--- src/rtl/seg7_to_time.sv ---
`default_nettype none
// ============================================================================
// Module   : seg7_to_time
// Purpose  : Converts six 7-segment digit patterns (hh:mm:ss) back into binary
//            hours, minutes and seconds. Each digit is looked up to BCD, then
//            the two-digit BCD fields are turned into binary with reverse
//            double-dabble and range-checked before the outputs are updated.
// Revision : 1.0 - initial release
// ============================================================================
module seg7_to_time #(
    parameter int S_MAX = 59,
    parameter int M_MAX = 59,
    parameter int H_MAX = 23
) (
    input  logic       clk,
    input  logic       reset,
    input  logic [6:0] seg_s1,
    input  logic [6:0] seg_s2,
    input  logic [6:0] seg_m1,
    input  logic [6:0] seg_m2,
    input  logic [6:0] seg_h1,
    input  logic [6:0] seg_h2,
    input  logic       d_in_ready,
    output logic [5:0] time_s,
    output logic [5:0] time_m,
    output logic [5:0] time_h,
    output logic       ready,
    output logic       error,
    output logic       busy
);

    localparam logic [6:0] c_s_max = 7'(S_MAX);
    localparam logic [6:0] c_m_max = 7'(M_MAX);
    localparam logic [6:0] c_h_max = 7'(H_MAX);

    typedef enum logic [2:0] {
        S_IDLE    = 3'd0,
        S_DECODE  = 3'd1,
        S_CONVERT = 3'd2,
        S_CHECK   = 3'd3,
        S_COMMIT  = 3'd4,
        S_DONE    = 3'd5
    } state_t;

    state_t     r_state;
    // Captured patterns, ordered s1, s2, m1, m2, h1, h2 (ones before tens).
    logic [6:0] r_seg [6];
    // Per field {bcd[7:0], bin[7:0]}; the extra binary bit lets all eight BCD
    // bits pass fully into the binary half over the eight shift iterations.
    logic [15:0] r_sr [3];
    logic [2:0] r_iter;
    logic       r_digit_err;
    logic       r_err;
    logic [5:0] r_time_s;
    logic [5:0] r_time_m;
    logic [5:0] r_time_h;
    logic       r_ready;
    logic       r_error;
    logic       r_busy;

    logic [4:0]  w_lk [6];
    logic [15:0] w_step [3];

    // Pattern to {illegal, bcd digit}; blank reads as zero so a blinked-off
    // display still converts.
    function automatic logic [4:0] f_lookup(input logic [6:0] pat);
        logic [4:0] res;
        case (pat)
            7'h00:   res = {1'b0, 4'd0};
            7'h3F:   res = {1'b0, 4'd0};
            7'h06:   res = {1'b0, 4'd1};
            7'h5B:   res = {1'b0, 4'd2};
            7'h4F:   res = {1'b0, 4'd3};
            7'h66:   res = {1'b0, 4'd4};
            7'h6D:   res = {1'b0, 4'd5};
            7'h7D:   res = {1'b0, 4'd6};
            7'h07:   res = {1'b0, 4'd7};
            7'h7F:   res = {1'b0, 4'd8};
            7'h6F:   res = {1'b0, 4'd9};
            default: res = {1'b1, 4'd0};
        endcase
        return res;
    endfunction

    // One reverse double-dabble iteration: shift right, then correct nibbles.
    function automatic logic [15:0] f_step(input logic [15:0] v);
        logic [15:0] t;
        t = v >> 1;
        if (t[15:12] >= 4'd8) t[15:12] = t[15:12] - 4'd3;
        if (t[11:8]  >= 4'd8) t[11:8]  = t[11:8]  - 4'd3;
        return t;
    endfunction

    // Digit lookups and next conversion step for all fields in parallel.
    always_comb begin
        for (int i = 0; i < 6; i++) begin
            w_lk[i] = f_lookup(r_seg[i]);
        end
        for (int j = 0; j < 3; j++) begin
            w_step[j] = f_step(r_sr[j]);
        end
    end

    // Request sequencer: capture, decode, convert, check, commit, report.
    always_ff @(posedge clk) begin
        if (!reset) begin
            r_state     <= S_IDLE;
            r_iter      <= 3'd0;
            r_digit_err <= 1'b0;
            r_err       <= 1'b0;
            r_time_s    <= 6'd0;
            r_time_m    <= 6'd0;
            r_time_h    <= 6'd0;
            r_ready     <= 1'b0;
            r_error     <= 1'b0;
            r_busy      <= 1'b0;
            for (int i = 0; i < 6; i++) r_seg[i] <= 7'd0;
            for (int j = 0; j < 3; j++) r_sr[j] <= 16'd0;
        end else begin
            r_ready <= 1'b0;
            case (r_state)
                S_IDLE: begin
                    if (d_in_ready) begin
                        r_seg[0] <= seg_s1;
                        r_seg[1] <= seg_s2;
                        r_seg[2] <= seg_m1;
                        r_seg[3] <= seg_m2;
                        r_seg[4] <= seg_h1;
                        r_seg[5] <= seg_h2;
                        r_busy   <= 1'b1;
                        r_state  <= S_DECODE;
                    end
                end
                S_DECODE: begin
                    for (int j = 0; j < 3; j++) begin
                        r_sr[j] <= {w_lk[2*j+1][3:0], w_lk[2*j][3:0], 8'h00};
                    end
                    r_digit_err <= w_lk[0][4] | w_lk[1][4] | w_lk[2][4] |
                                   w_lk[3][4] | w_lk[4][4] | w_lk[5][4];
                    r_iter      <= 3'd0;
                    r_state     <= S_CONVERT;
                end
                S_CONVERT: begin
                    for (int j = 0; j < 3; j++) r_sr[j] <= w_step[j];
                    r_iter <= r_iter + 3'd1;
                    if (r_iter == 3'd7) r_state <= S_CHECK;
                end
                S_CHECK: begin
                    // Compare the full 7-bit values so 64..99 cannot alias.
                    r_err   <= r_digit_err |
                               (r_sr[0][6:0] > c_s_max) |
                               (r_sr[1][6:0] > c_m_max) |
                               (r_sr[2][6:0] > c_h_max);
                    r_state <= S_COMMIT;
                end
                S_COMMIT: begin
                    if (!r_err) begin
                        r_time_s <= r_sr[0][5:0];
                        r_time_m <= r_sr[1][5:0];
                        r_time_h <= r_sr[2][5:0];
                    end
                    r_error <= r_err;
                    r_ready <= 1'b1;
                    r_state <= S_DONE;
                end
                S_DONE: begin
                    if (d_in_ready) begin
                        r_seg[0] <= seg_s1;
                        r_seg[1] <= seg_s2;
                        r_seg[2] <= seg_m1;
                        r_seg[3] <= seg_m2;
                        r_seg[4] <= seg_h1;
                        r_seg[5] <= seg_h2;
                        r_state  <= S_DECODE;
                    end else begin
                        r_busy  <= 1'b0;
                        r_state <= S_IDLE;
                    end
                end
                default: r_state <= S_IDLE;
            endcase
        end
    end

    assign time_s = r_time_s;
    assign time_m = r_time_m;
    assign time_h = r_time_h;
    assign ready  = r_ready;
    assign error  = r_error;
    assign busy   = r_busy;

endmodule
`default_nettype wire

--- config.mk ---
export PLATFORM = asap7
export DESIGN_NAME = seg7_to_time
export DESIGN_NICKNAME = d
export VERILOG_FILES = /design/src/rtl/seg7_to_time.sv
export SDC_FILE = /design/constraint.sdc
export NUM_CORES = 1
export LEC_CHECK = 0
export ABC_CLOCK_PERIOD_IN_PS = 270
export BUFFER_PORTS_ARGS = -buffer_cell BUFx2_ASAP7_75t_R
export CORE_ASPECT_RATIO = 1.2
export CORE_UTILIZATION = 50
export CORNER = BC
export CTS_CLUSTER_SIZE = 16
export DETAILED_ROUTE_END_ITERATION = 16
export PLACE_DENSITY = 0.71
export SYNTH_ARGS = -nofsm -noshare
export SYNTH_HDL_FRONTEND = slang
export SYNTH_SLANG_ARGS = --single-unit
--- constraint.sdc ---
# times in ps, capacitances in fF
create_clock -name clk -period 270 [get_ports clk]
set_clock_uncertainty 20 [all_clocks]
set_input_delay 0 -clock clk [delete_from_list [all_inputs] [get_ports clk]]
set_output_delay 0 -clock clk [all_outputs]
set_load 0.5 [all_outputs]
# == After elaboration in Yosys (flattened, before gate mapping) ==
# Memories as Yosys holds them, arrays and structs flattened.
# Cells that the tools add are included.
# word_totals
register_bits,29
mem_bits_rw,90
inputBits,45
out_inout_bits,21
word_cells,195
memories,2
# mem_list
name,depth,width,read_ports,rd_clocked_by_memory_dff,write_ports,line,text
r_sr,3,16,3,0,3,50,logic [15:0] r_sr [3];
r_seg,6,7,6,0,6,47,logic [6:0] r_seg [6];
# op_classes
add_sub_neg,7
n_lt_le_gt_ge,9
n_eq_ne,69
mux,53
bitwise,27
n_reduce_logical,18
# op_table
op,n
5-bit case mux with 10 select lines,6
7-bit == test (second input constant),42
16-bit two-way mux,6
7-bit by 3-bit == test with 1-bit output (second input constant),12
7-bit two-way mux,12
7-bit by 6-bit == test with 1-bit output (second input constant),6
7-bit logical NOT,6
1-bit OR,26
4-bit two-way mux,6
1-bit two-way mux,18
3-bit case mux with 6 select lines,1
7-bit by 6-bit greater-than comparator with 1-bit output (second input constant),2
3-bit by 4-bit greater-or-equal comparator with 1-bit output (second input constant),3
4-bit greater-or-equal comparator (second input constant),3
2-bit OR reduction,6
3-bit by 2-bit subtractor with 4-bit output (second input constant),3
4-bit by 2-bit subtractor with 4-bit output (second input constant),3
3-bit == test (second input constant),3
7-bit by 5-bit greater-than comparator with 1-bit output (second input constant),1
3-bit by 2-bit == test with 1-bit output (second input constant),2
3-bit two-way mux,2
2-bit inequality test (second input constant),3
3-bit case mux with 2 select lines,1
2-bit AND reduction,2
7 further kinds,8

# == Longest topological paths before layout ==
# Gate-level depths: netlist of run 1.
# An unclocked memory read counts as a cell.
# logic_depth
ltp_word,9
depth_mapped,7
ltp_nobuf,6

# == Worst setup path after synthesis of run 1 ==
# Ideal clock, no wire load.
# synth_path
path_kind,register to register
from,mem r_seg[0][6]
to,reg r_digit_err
setup_time_ps,6.9
arrival_ps,203.6
required_ps,243.1
path_slack_ps,39.5
stages_incl_launch_ff,8
synth_period_minus_slack_ps,230.5
cell_sequence,DFFHQNx1 -> BUFx6f -> OR5x1 -> OR3x1 -> OA211x2 -> OA211x2 -> OR4x1 -> OA21x2
# synth_lines
item,line,text
from (decl),47,
to (signal assigned),138,r_digit_err <= w_lk[0][4] | w_lk[1][4] | w_lk[2][4] |
to (decl),52,logic r_digit_err;

==> impl_metrics.ini, run 1 <==
[global_routing]
grt_overflow = 0
grt_pass1_vias = 6459
grt_pass1_wl_um = 2762
grt.total_usage_pct = 8.831
grt_max_degree = 69

[timing]
tns_ps = 0
tightest_slew_ps = 119.6
final-hold-violation-count = 0
max_freq_ghz = 4.088
fin_crit_sh_pct = 90.60
grt_setup_unrepaired = no
slew_viol_final = 0
max_slew_margin_pct = 62.61
setup_viol = 0
final.min_clock_period_ps = 244.6

[synthesis]
synth_comb_area_leader = compound AO/OA/AOI/OAI gates
syn-num-nets = 719
ys_seq_area_share_pct = 39.43
synth_compound_area_share_pct = 24.64
synth_top_cells_by_area = DFFHQNx1 39%, OA211x2 9.5%, NAND2x1 7.1%
ys_seq_elements = 119
synthAdderAreaFrac_pct = 0.1491
yosysWarnings = 1
synthCells = 674
synthDistinctLibCells = 35
syn_area_um2 = 88.01
syn_avg_cell_area_um2 = 0.1306
netlist.area_leader.share_pct = 39.43
synthXorXnorAreaFrac_pct = 3.463
yosys.area_share.simple_pct = 22.35
synth.largest_area_cell = DFFHQNx1

[setup_path]
arrival_ps = 281
endpoint_kind = flip-flop
worstReg2RegStart = r_state[2]$_SDFFE_PN0P_
rrSetupSlack_ps = 25
path_buf_inv = 2
path_depth = 6
cp_top_family = flip-flops
rr_endpoint = r_seg[0][5]$_SDFFCE_PN0P_
startpoint_type = flip-flop
crit_path_cell_trace = NAND2x1 > AO21x2 > BUFx6f > NAND2x1 > OA211x2 > BUFx2
cp-startpoint = r_state[2]$_SDFFE_PN0P_
crit_path_frequent_cell = NAND2x1
max_stage_delay_ps = 57
cp_max_fo = 42
critPathKind = flip-flop to flip-flop
reg2regPathDepth = 6
cp_data_required_time_ps = 306
slowest_stage = DFFHQNx1
crit_path_end = r_seg[0][5]$_SDFFCE_PN0P_

[clocking]
cts-htree-levels = 4
cts.reportedPaths.clkPinSlew_ps = 11
clk_latency_ps = 64
tritoncts = done
cts_setup_buffers = 0
cts_sinks = 119
clock_path_buffers = 2
cts_root_buffer = BUFx4
cts_made_buffers = 17

[layout]
final_cell_mix = 330 x BUFx2, 119 x DFFHQNx1, 82 x INVx1
drive_gt1_share_pct = 53.25
antennaDiodeCount = 0
nFillCells = 775
fin_cells = 1090
area_growth_pct = 33.66
nets = 1016
layout_commonest_cell = BUFx2

[place]
dp_cells = 795
port_buffers = 65
place_hpwl_um = 1065
gp_congestion = 0.5803

[die]
start_util_pct = 51.07
rows = 53
die-area_um2 = 233.3
chipWidth_um = 14.11
design.core.area_um2 = 172.3
dieHeight_um = 16.53
ios = 66

[route]
m2_length_um = 637
drt_wl_total_um = 1861
routedWlPerCell_um = 1.707
first_iter_violations = 170
wl_m4_um = 142
routed-wl-m3_um = 1007
detail-route-antenna-nets = 0
vias = 7358
firstDrtPassIters = 4
drc = 0
via_per_inst = 6.750

[outcome]
status = complete, no violations

[power]
vdd_ir_drop_max_v = 0.006066
p_leak_nw = 74.48
power.density_mw_per_mm2 = 18020
power_mw = 2.120

[flow_run]
drv_cap = 0

[min_path]
hold_class = input port to flip-flop
[stage by stage]
stage                     utilization [%]  worst slack, ps  cell area, um^2  hold WS [ps]
after floorplan                         -            39.51            88.00        -8.924
after global placement              53.63            31.95            92.41         2.354
after detailed placement            53.63            30.03            92.41         2.482
after CTS                           64.20            28.66            110.6        -26.52
after global routing                68.26            24.03            117.6         1.592
final                               68.26            25.38            117.6         4.255
[worst reg2reg max path, stage by stage, from the launching register on]
cell and delay [ps]:
DFFHQNx1 57, NAND2x1 25, AO21x2 26, BUFx6f 23, NAND2x1 41, OA211x2 30
BUFx2 15
[repair_timing]
| action | 4_1_cts | 5_1_grt |
|---|---|---|
| hold buffers | 167 | 96 |
| resized for setup | 0 | 0 |
| setup endpoints to repair | 0 | 0 |
| hold endpoints to repair | 98 | 33 |
[synthesized netlist by cell type]
cell	instances
AND4x1	16
OA21x2	21
AO32x1	3
OA33x2	1
DFFHQNx1	119
NOR3x1	5
NAND2x1	71
OR5x1	10
NOR2x1	12
OR4x1	25
BUFx2	62
AOI22x1	2
OAI22x1	25
OA211x2	72
BUFx4f	1
AOI211x1	3
OA222x2	6
OR3x1	17
MAJx2	1
OR2x2	9
AO221x1	6
NAND3x1	4
OAI21x1	10
OA22x2	1
XOR2x2	7
AO21x1	19
AND5x1	5
BUFx6f	2
AND3x1	16
BUFx3	3
INVx1	82
XNOR2x2	12
OR3x4	1
AND2x2	14
AOI21x1	11
[where the power goes]
part | leakage (nW) | switching (mW) | internal (mW) | total, mW
Sequential | 19.4 | 0.0774 | 0.729 | 0.806
Clock | 5.69 | 0.298 | 0.588 | 0.886
Combinational | 49.4 | 0.182 | 0.246 | 0.428
[final cells by class]
type	count	area (um^2)	share of cell area [%]
Multi-Input combinational cell	405	44.54	37.87
Sequential cell	119	34.70	29.50
Timing Repair Buffer	346	25.66	21.81
Clock buffer	26	5.526	4.698
Inverter	82	3.587	3.049
Tap cell	106	3.091	2.628
Clock inverter	6	0.5249	0.4462
[flip-flops by register name, summed over array words and instances (netlist names)]
name and flops:
busy 1, r_err 1, r_state 3, r_seg 42
r_iter 3, error 1, ready 1, r_digit_err 1
time_h 6, time_m 6, r_sr 48, time_s 6
[worst min path at each step]
stage               startpoint                         to  slack, ps  depth (start not counted)
CTS                  seg_m2[5]  r_seg[3][5]$_SDFFCE_PN0P_        -27                          5
floorplan            seg_s1[0]  r_seg[0][0]$_SDFFCE_PN0P_         -9                          1
global route         seg_s2[6]  r_seg[1][6]$_SDFFCE_PN0P_          2                          7
detailed placement   seg_h1[3]  r_seg[4][3]$_SDFFCE_PN0P_          2                          2
finish               seg_s2[6]  r_seg[1][6]$_SDFFCE_PN0P_          4                          7
global placement     seg_m1[4]  r_seg[2][4]$_SDFFCE_PN0P_          2                          2
[cells by family after synthesis]
logic type,Yosys count
buf+inv,150
flops,119
compound gates,180
simple gates,205
xor+xnor,19
fa+ha+maj,1
[routing by layer]
layer / share of wire (%) / track usage, % / vias to the layer above
M5: 4.0 / 3.187 / 0
M7: 0 / 0 / -
M6: 0 / 0 / 0
M3: 54 / 18.74 / 384
M1: - / - / 2970
M4: 7.6 / 2.778 / 77
M2: 34 / 18.18 / 3927
Note: power is estimated with default switching activity, not from simulation.
==> run 2, diff against run 1 <==
- BUFFER_PORTS_ARGS: -buffer_cell BUFx2_ASAP7_75t_R -> -buffer_cell BUFx4_ASAP7_75t_R
==> impl_metrics.ini, run 2 (same netlist as run 1, synthesis figures left out) <==
[outcome]
status = complete, no violations

[layout]
area_growth_pct = 33.52
utilization_pct = 68.19
layout_commonest_cell = BUFx2
drive_gt1_share_pct = 51.32
largest_reg_flops = 48
max_flop_register = r_sr
final_cell_mix = 221 x BUFx2, 119 x DFFHQNx1, 82 x INVx1
stdcell_area_um2 = 117.5
top_regs = r_sr (48), r_seg (42)
antennaDiodeCount = 0
nets = 977

[timing]
max_slew_margin_pct = 71.15
postLayoutSetupSlackWorst_ps = 23.58
setup_viol = 0
tightest_slew_ps = 92.31
final.min_clock_period_ps = 246.4
slew_viol_final = 0
max_freq_ghz = 4.058
tns_ps = 0
fin_crit_sh_pct = 91.27
grt_setup_unrepaired = no
final-hold-violation-count = 0
hold-worst-slack_ps = 4.246

[place]
place_hpwl_um = 1066
postPlaceCellArea_um2 = 94.65
gp_congestion = 0.5739
port_buffers = 65
dp_worst_setup_slack_ps = 27.18

[die]
die-area_um2 = 233.3
chipWidth_um = 14.11
design.core.area_um2 = 172.3
dieHeight_um = 16.53
rows = 53
ios = 66
start_util_pct = 51.07

[clocking]
cts-resized-gates = 0
cts_sinks = 119
clk_latency_ps = 62
cts.reportedPaths.clkPinSlew_ps = 11
clock_path_buffers = 2
cts_made_buffers = 17
tritoncts = done
cts-htree-levels = 4
cts_root_buffer = BUFx4

[route]
first_iter_violations = 173
via_per_inst = 6.697
drt_wl_total_um = 1809
drc = 0
detail-route-antenna-nets = 0
routedWlPerCell_um = 1.721
vias = 7039
firstDrtPassIters = 4

[setup_path]
cp-startpoint = r_state[2]$_SDFFE_PN0P_
critPathKind = flip-flop to flip-flop
cp_data_required_time_ps = 306
crit_path_frequent_cell = NAND2x1
crit_path_cell_trace = NAND2x1 > AO21x2 > BUFx3 > NAND2x1 > OA211x2 > BUFx2
max_stage_delay_ps = 57
startpoint_type = flip-flop
slowest_stage = DFFHQNx1
endpoint_kind = flip-flop
cp_max_fo = 16
arrival_ps = 282
worstReg2RegStart = r_state[2]$_SDFFE_PN0P_

[global_routing]
m2_usage_pct = 18.36
grt.total_usage_pct = 9.068
top_usage_layer = M3
use_m3_pct = 19.35
grt_overflow = 0
grt_pass1_vias = 6466
grt_pass1_wl_um = 2813
gr-usage-m4_pct = 2.847
grt_max_degree = 38

[flow_run]
drv_cap = 0

[power]
power.density_mw_per_mm2 = 18900
p_leak_nw = 76.01
vdd_ir_drop_max_v = 0.006877

[min_path]
hold_class = input port to flip-flop
worstHoldStart = reset
[run 2: worst paths after layout]
check                              endpoint  slack (ps)  cells past startpoint
hold / removal        r_sr[0][26]$_DFFE_PP_           4                      7
hold reg to reg   r_sr[0][23]$_SDFFCE_PN0P_          14                      1
setup reg to reg  r_seg[3][3]$_SDFFCE_PN0P_          24                      6
setup / recovery  r_seg[3][3]$_SDFFCE_PN0P_          24                      6
[run 2: repair_timing]
action | in CTS | in global routing
setup buffers | 0 | 0
endpoints found under the hold margin | 79 | 26
hold buffers | 168 | 52
[run 2: per-layer routing]
| metal | vias to the layer above | routed length, um |
|---|---|---|
| M2 | 3767 | 641 |
| M5 | 0 | 61 |
| M1 | 2892 | - |
| M6 | 0 | 0 |
| M4 | 55 | 122 |
| M7 | - | 0 |
| M3 | 325 | 984 |
[run 2: cell type report]
cell class	instances	area, um^2
fillers	777	54.82
multi-input cells	405	44.54
flip-flops and latches	119	34.70
repair buffers	307	24.77
clock buffers	28	6.474
inverters	82	3.587
well taps	106	3.091
clock inverters	4	0.3353
[run 2: metrics by stage]
| stage | std cells | total power, mW |
|---|---|---|
| 5_1_grt | 1051 | 2.270 |
| 3_3_place_gp | 799 | 1.153 |
| 3_5_place_dp | 799 | 1.158 |
| 2_1_floorplan | 674 | 1.118 |
| 4_1_cts | 999 | 2.200 |
| 6_report | 1051 | 2.220 |
[run 2: where the power goes]
part | internal [mW] | total [mW] | switching (mW)
combinational | 0.249 | 0.428 | 0.179
sequential | 0.729 | 0.807 | 0.0775
clock | 0.692 | 0.986 | 0.294
[run 2: worst max-delay path, delay by kind of cell, from the launching register on]
kind	cells	cell delay (ps)
compound gates	2	68
buf+inv	2	49
flops	1	57
simple gates	2	36
==> run 3, diff against run 2 <==
- CORE_ASPECT_RATIO: 1.2 -> 0.6
- CORE_UTILIZATION: 50 -> 60
- PLACE_DENSITY: 0.71 -> 0.82
==> impl_metrics.ini, run 3 (same netlist as run 1, synthesis figures left out) <==
[route]
detail-route-antenna-nets = 0
wl_m4_um = 193
drc = 0
routed-wl-m3_um = 927
routedWlPerCell_um = 1.884
drt_wl_total_um = 1897
vias = 7253
m2_length_um = 733
dr.max_layer_used = M5
via_per_inst = 7.203
firstDrtPassIters = 4
first_iter_violations = 233

[timing]
slew_viol_final = 0
tns_ps = 0
max_slew_margin_pct = 61.56
hold-worst-slack_ps = -2.141
grt_setup_unrepaired = no
final.min_clock_period_ps = 245.8
max_freq_ghz = 4.069
setup_viol = 0
final-hold-violation-count = 3
tightest_slew_ps = 123.0
fin_crit_sh_pct = 91.03

[power]
clkPwrFrac_pct = 43.3
p_leak_nw = 75.02
power.density_mw_per_mm2 = 18830
pwr-share-comb_pct = 19.4
switching_share_pct = 26.82
vdd_ir_drop_max_v = 0.009114
seqPwrFrac_pct = 37.2
netSwitchingPower_mw = 0.5831
intPower_mw = 1.591

[layout]
antennaDiodeCount = 0
largest_reg_flops = 48
ff_latch_area_um2 = 34.70
top_regs = r_sr (48), r_seg (42)
drive_gt1_share_pct = 51.01
max_flop_register = r_sr
multiInputGateArea_um2 = 44.54
fin_cells = 1007
stdcell_area_um2 = 115.5
final_cell_mix = 219 x BUFx2, 119 x DFFHQNx1, 82 x INVx1
nets = 971
area_growth_pct = 31.21
nFillCells = 588
layout_commonest_cell = BUFx2

[clocking]
cts.reportedPaths.clkPinSlew_ps = 12
cts_root_buffer = BUFx4
clock_path_buffers = 2
clk_latency_ps = 61
cts-resized-gates = 0
cts_made_buffers = 17
cts-htree-levels = 4
cts_setup_buffers = 0
tritoncts = done
cts_sinks = 119

[place]
place_hpwl_um = 1088
postPlaceCellArea_um2 = 93.11
dp_cells = 756
gp_congestion = 0.5827
port_buffers = 65

[global_routing]
grt_max_degree = 69
grt_pass1_wl_um = 2868
grt_pass1_vias = 6418
grt.total_usage_pct = 10.86
grt_overflow = 0

[setup_path]
max_stage_delay_ps = 59
cp_data_required_time_ps = 302
crit_path_cell_trace = OR2x2 > AO21x2 > BUFx6f > NAND2x1 > OA211x2 > BUFx2
endpoint_kind = flip-flop
startpoint_type = flip-flop
slowest_stage = DFFHQNx1
cp_max_fo = 44
arrival_ps = 278
critPathKind = flip-flop to flip-flop

[die]
design.core.area_um2 = 143.3
ios = 66
chipWidth_um = 17.64
dieHeight_um = 11.38
rows = 34
die-area_um2 = 200.7
start_util_pct = 61.43

[min_path]
hold_class = input port to flip-flop

[flow_run]
drv_cap = 0

[outcome]
violations = negative hold slack
status = complete, but fails checks
[run 3: final cells by class]
| class | instances | area share, % |
|---|---|---|
| Clock inverter | 9 | 0.7071 |
| Multi-Input combinational cell | 405 | 38.57 |
| Sequential cell | 119 | 30.05 |
| Timing Repair Buffer | 301 | 21.01 |
| Tap cell | 68 | 1.717 |
| Inverter | 82 | 3.106 |
| Clock buffer | 23 | 4.836 |
[run 3: final timing paths]
path	start	endpoint	slack, ps	cells past startpoint
worst max-delay path	r_state[0]$_SDFFE_PN0P_	r_seg[5][5]$_DFFE_PP_	24	6
worst max register to register	r_state[0]$_SDFFE_PN0P_	r_seg[5][5]$_DFFE_PP_	24	6
worst min register to register	r_sr[0][40]$_DFFE_PP_	r_sr[0][39]$_SDFFCE_PN0P_	14	1
worst min-delay path	reset	r_iter[2]$_SDFFE_PN0P_	-2	4
[run 3: routing by layer]
layer  global-route usage [%]  vias up
M7                          0        -
M6                          0        0
M5                      2.362        0
M4                      3.619       59
M3                      21.05      476
M2                      25.90     3838
M1                          -     2880
[run 3: repair_timing]
action,CTS,global route
hold endpoints to repair,67,30
hold buffers,159,60
setup endpoints to repair,0,0
[run 3: per-stage QoR]
step                total power, mW  utilization, %  hold slack (ps)  setup slack [ps]
floorplan                     1.118               -           -8.924             39.51
global placement              1.147           64.99            7.801             33.40
detailed placement            1.154           64.99            7.923             30.35
CTS                           2.141           77.55           -20.16             27.73
global route                  2.216           80.60           -2.319             21.57
finish                        2.174           80.60           -2.141             24.22
[run 3: power by group through the flow]
stage	Clock [mW]	Sequential, mW	Combinational (mW)
floorplan	0	0.770	0.347
global placement	0	0.824	0.322
detailed placement	0	0.826	0.328
CTS	0.941	0.807	0.394
global route	0.966	0.812	0.438
finish	0.942	0.809	0.423
[run 3: worst max-delay path: cells and delay by family, from the launching register on]
| kind | cells | cell delay (ps) |
|---|---|---|
| flops | 1 | 59 |
| simple gates | 2 | 50 |
| compound gates | 2 | 44 |
| buf+inv | 2 | 31 |
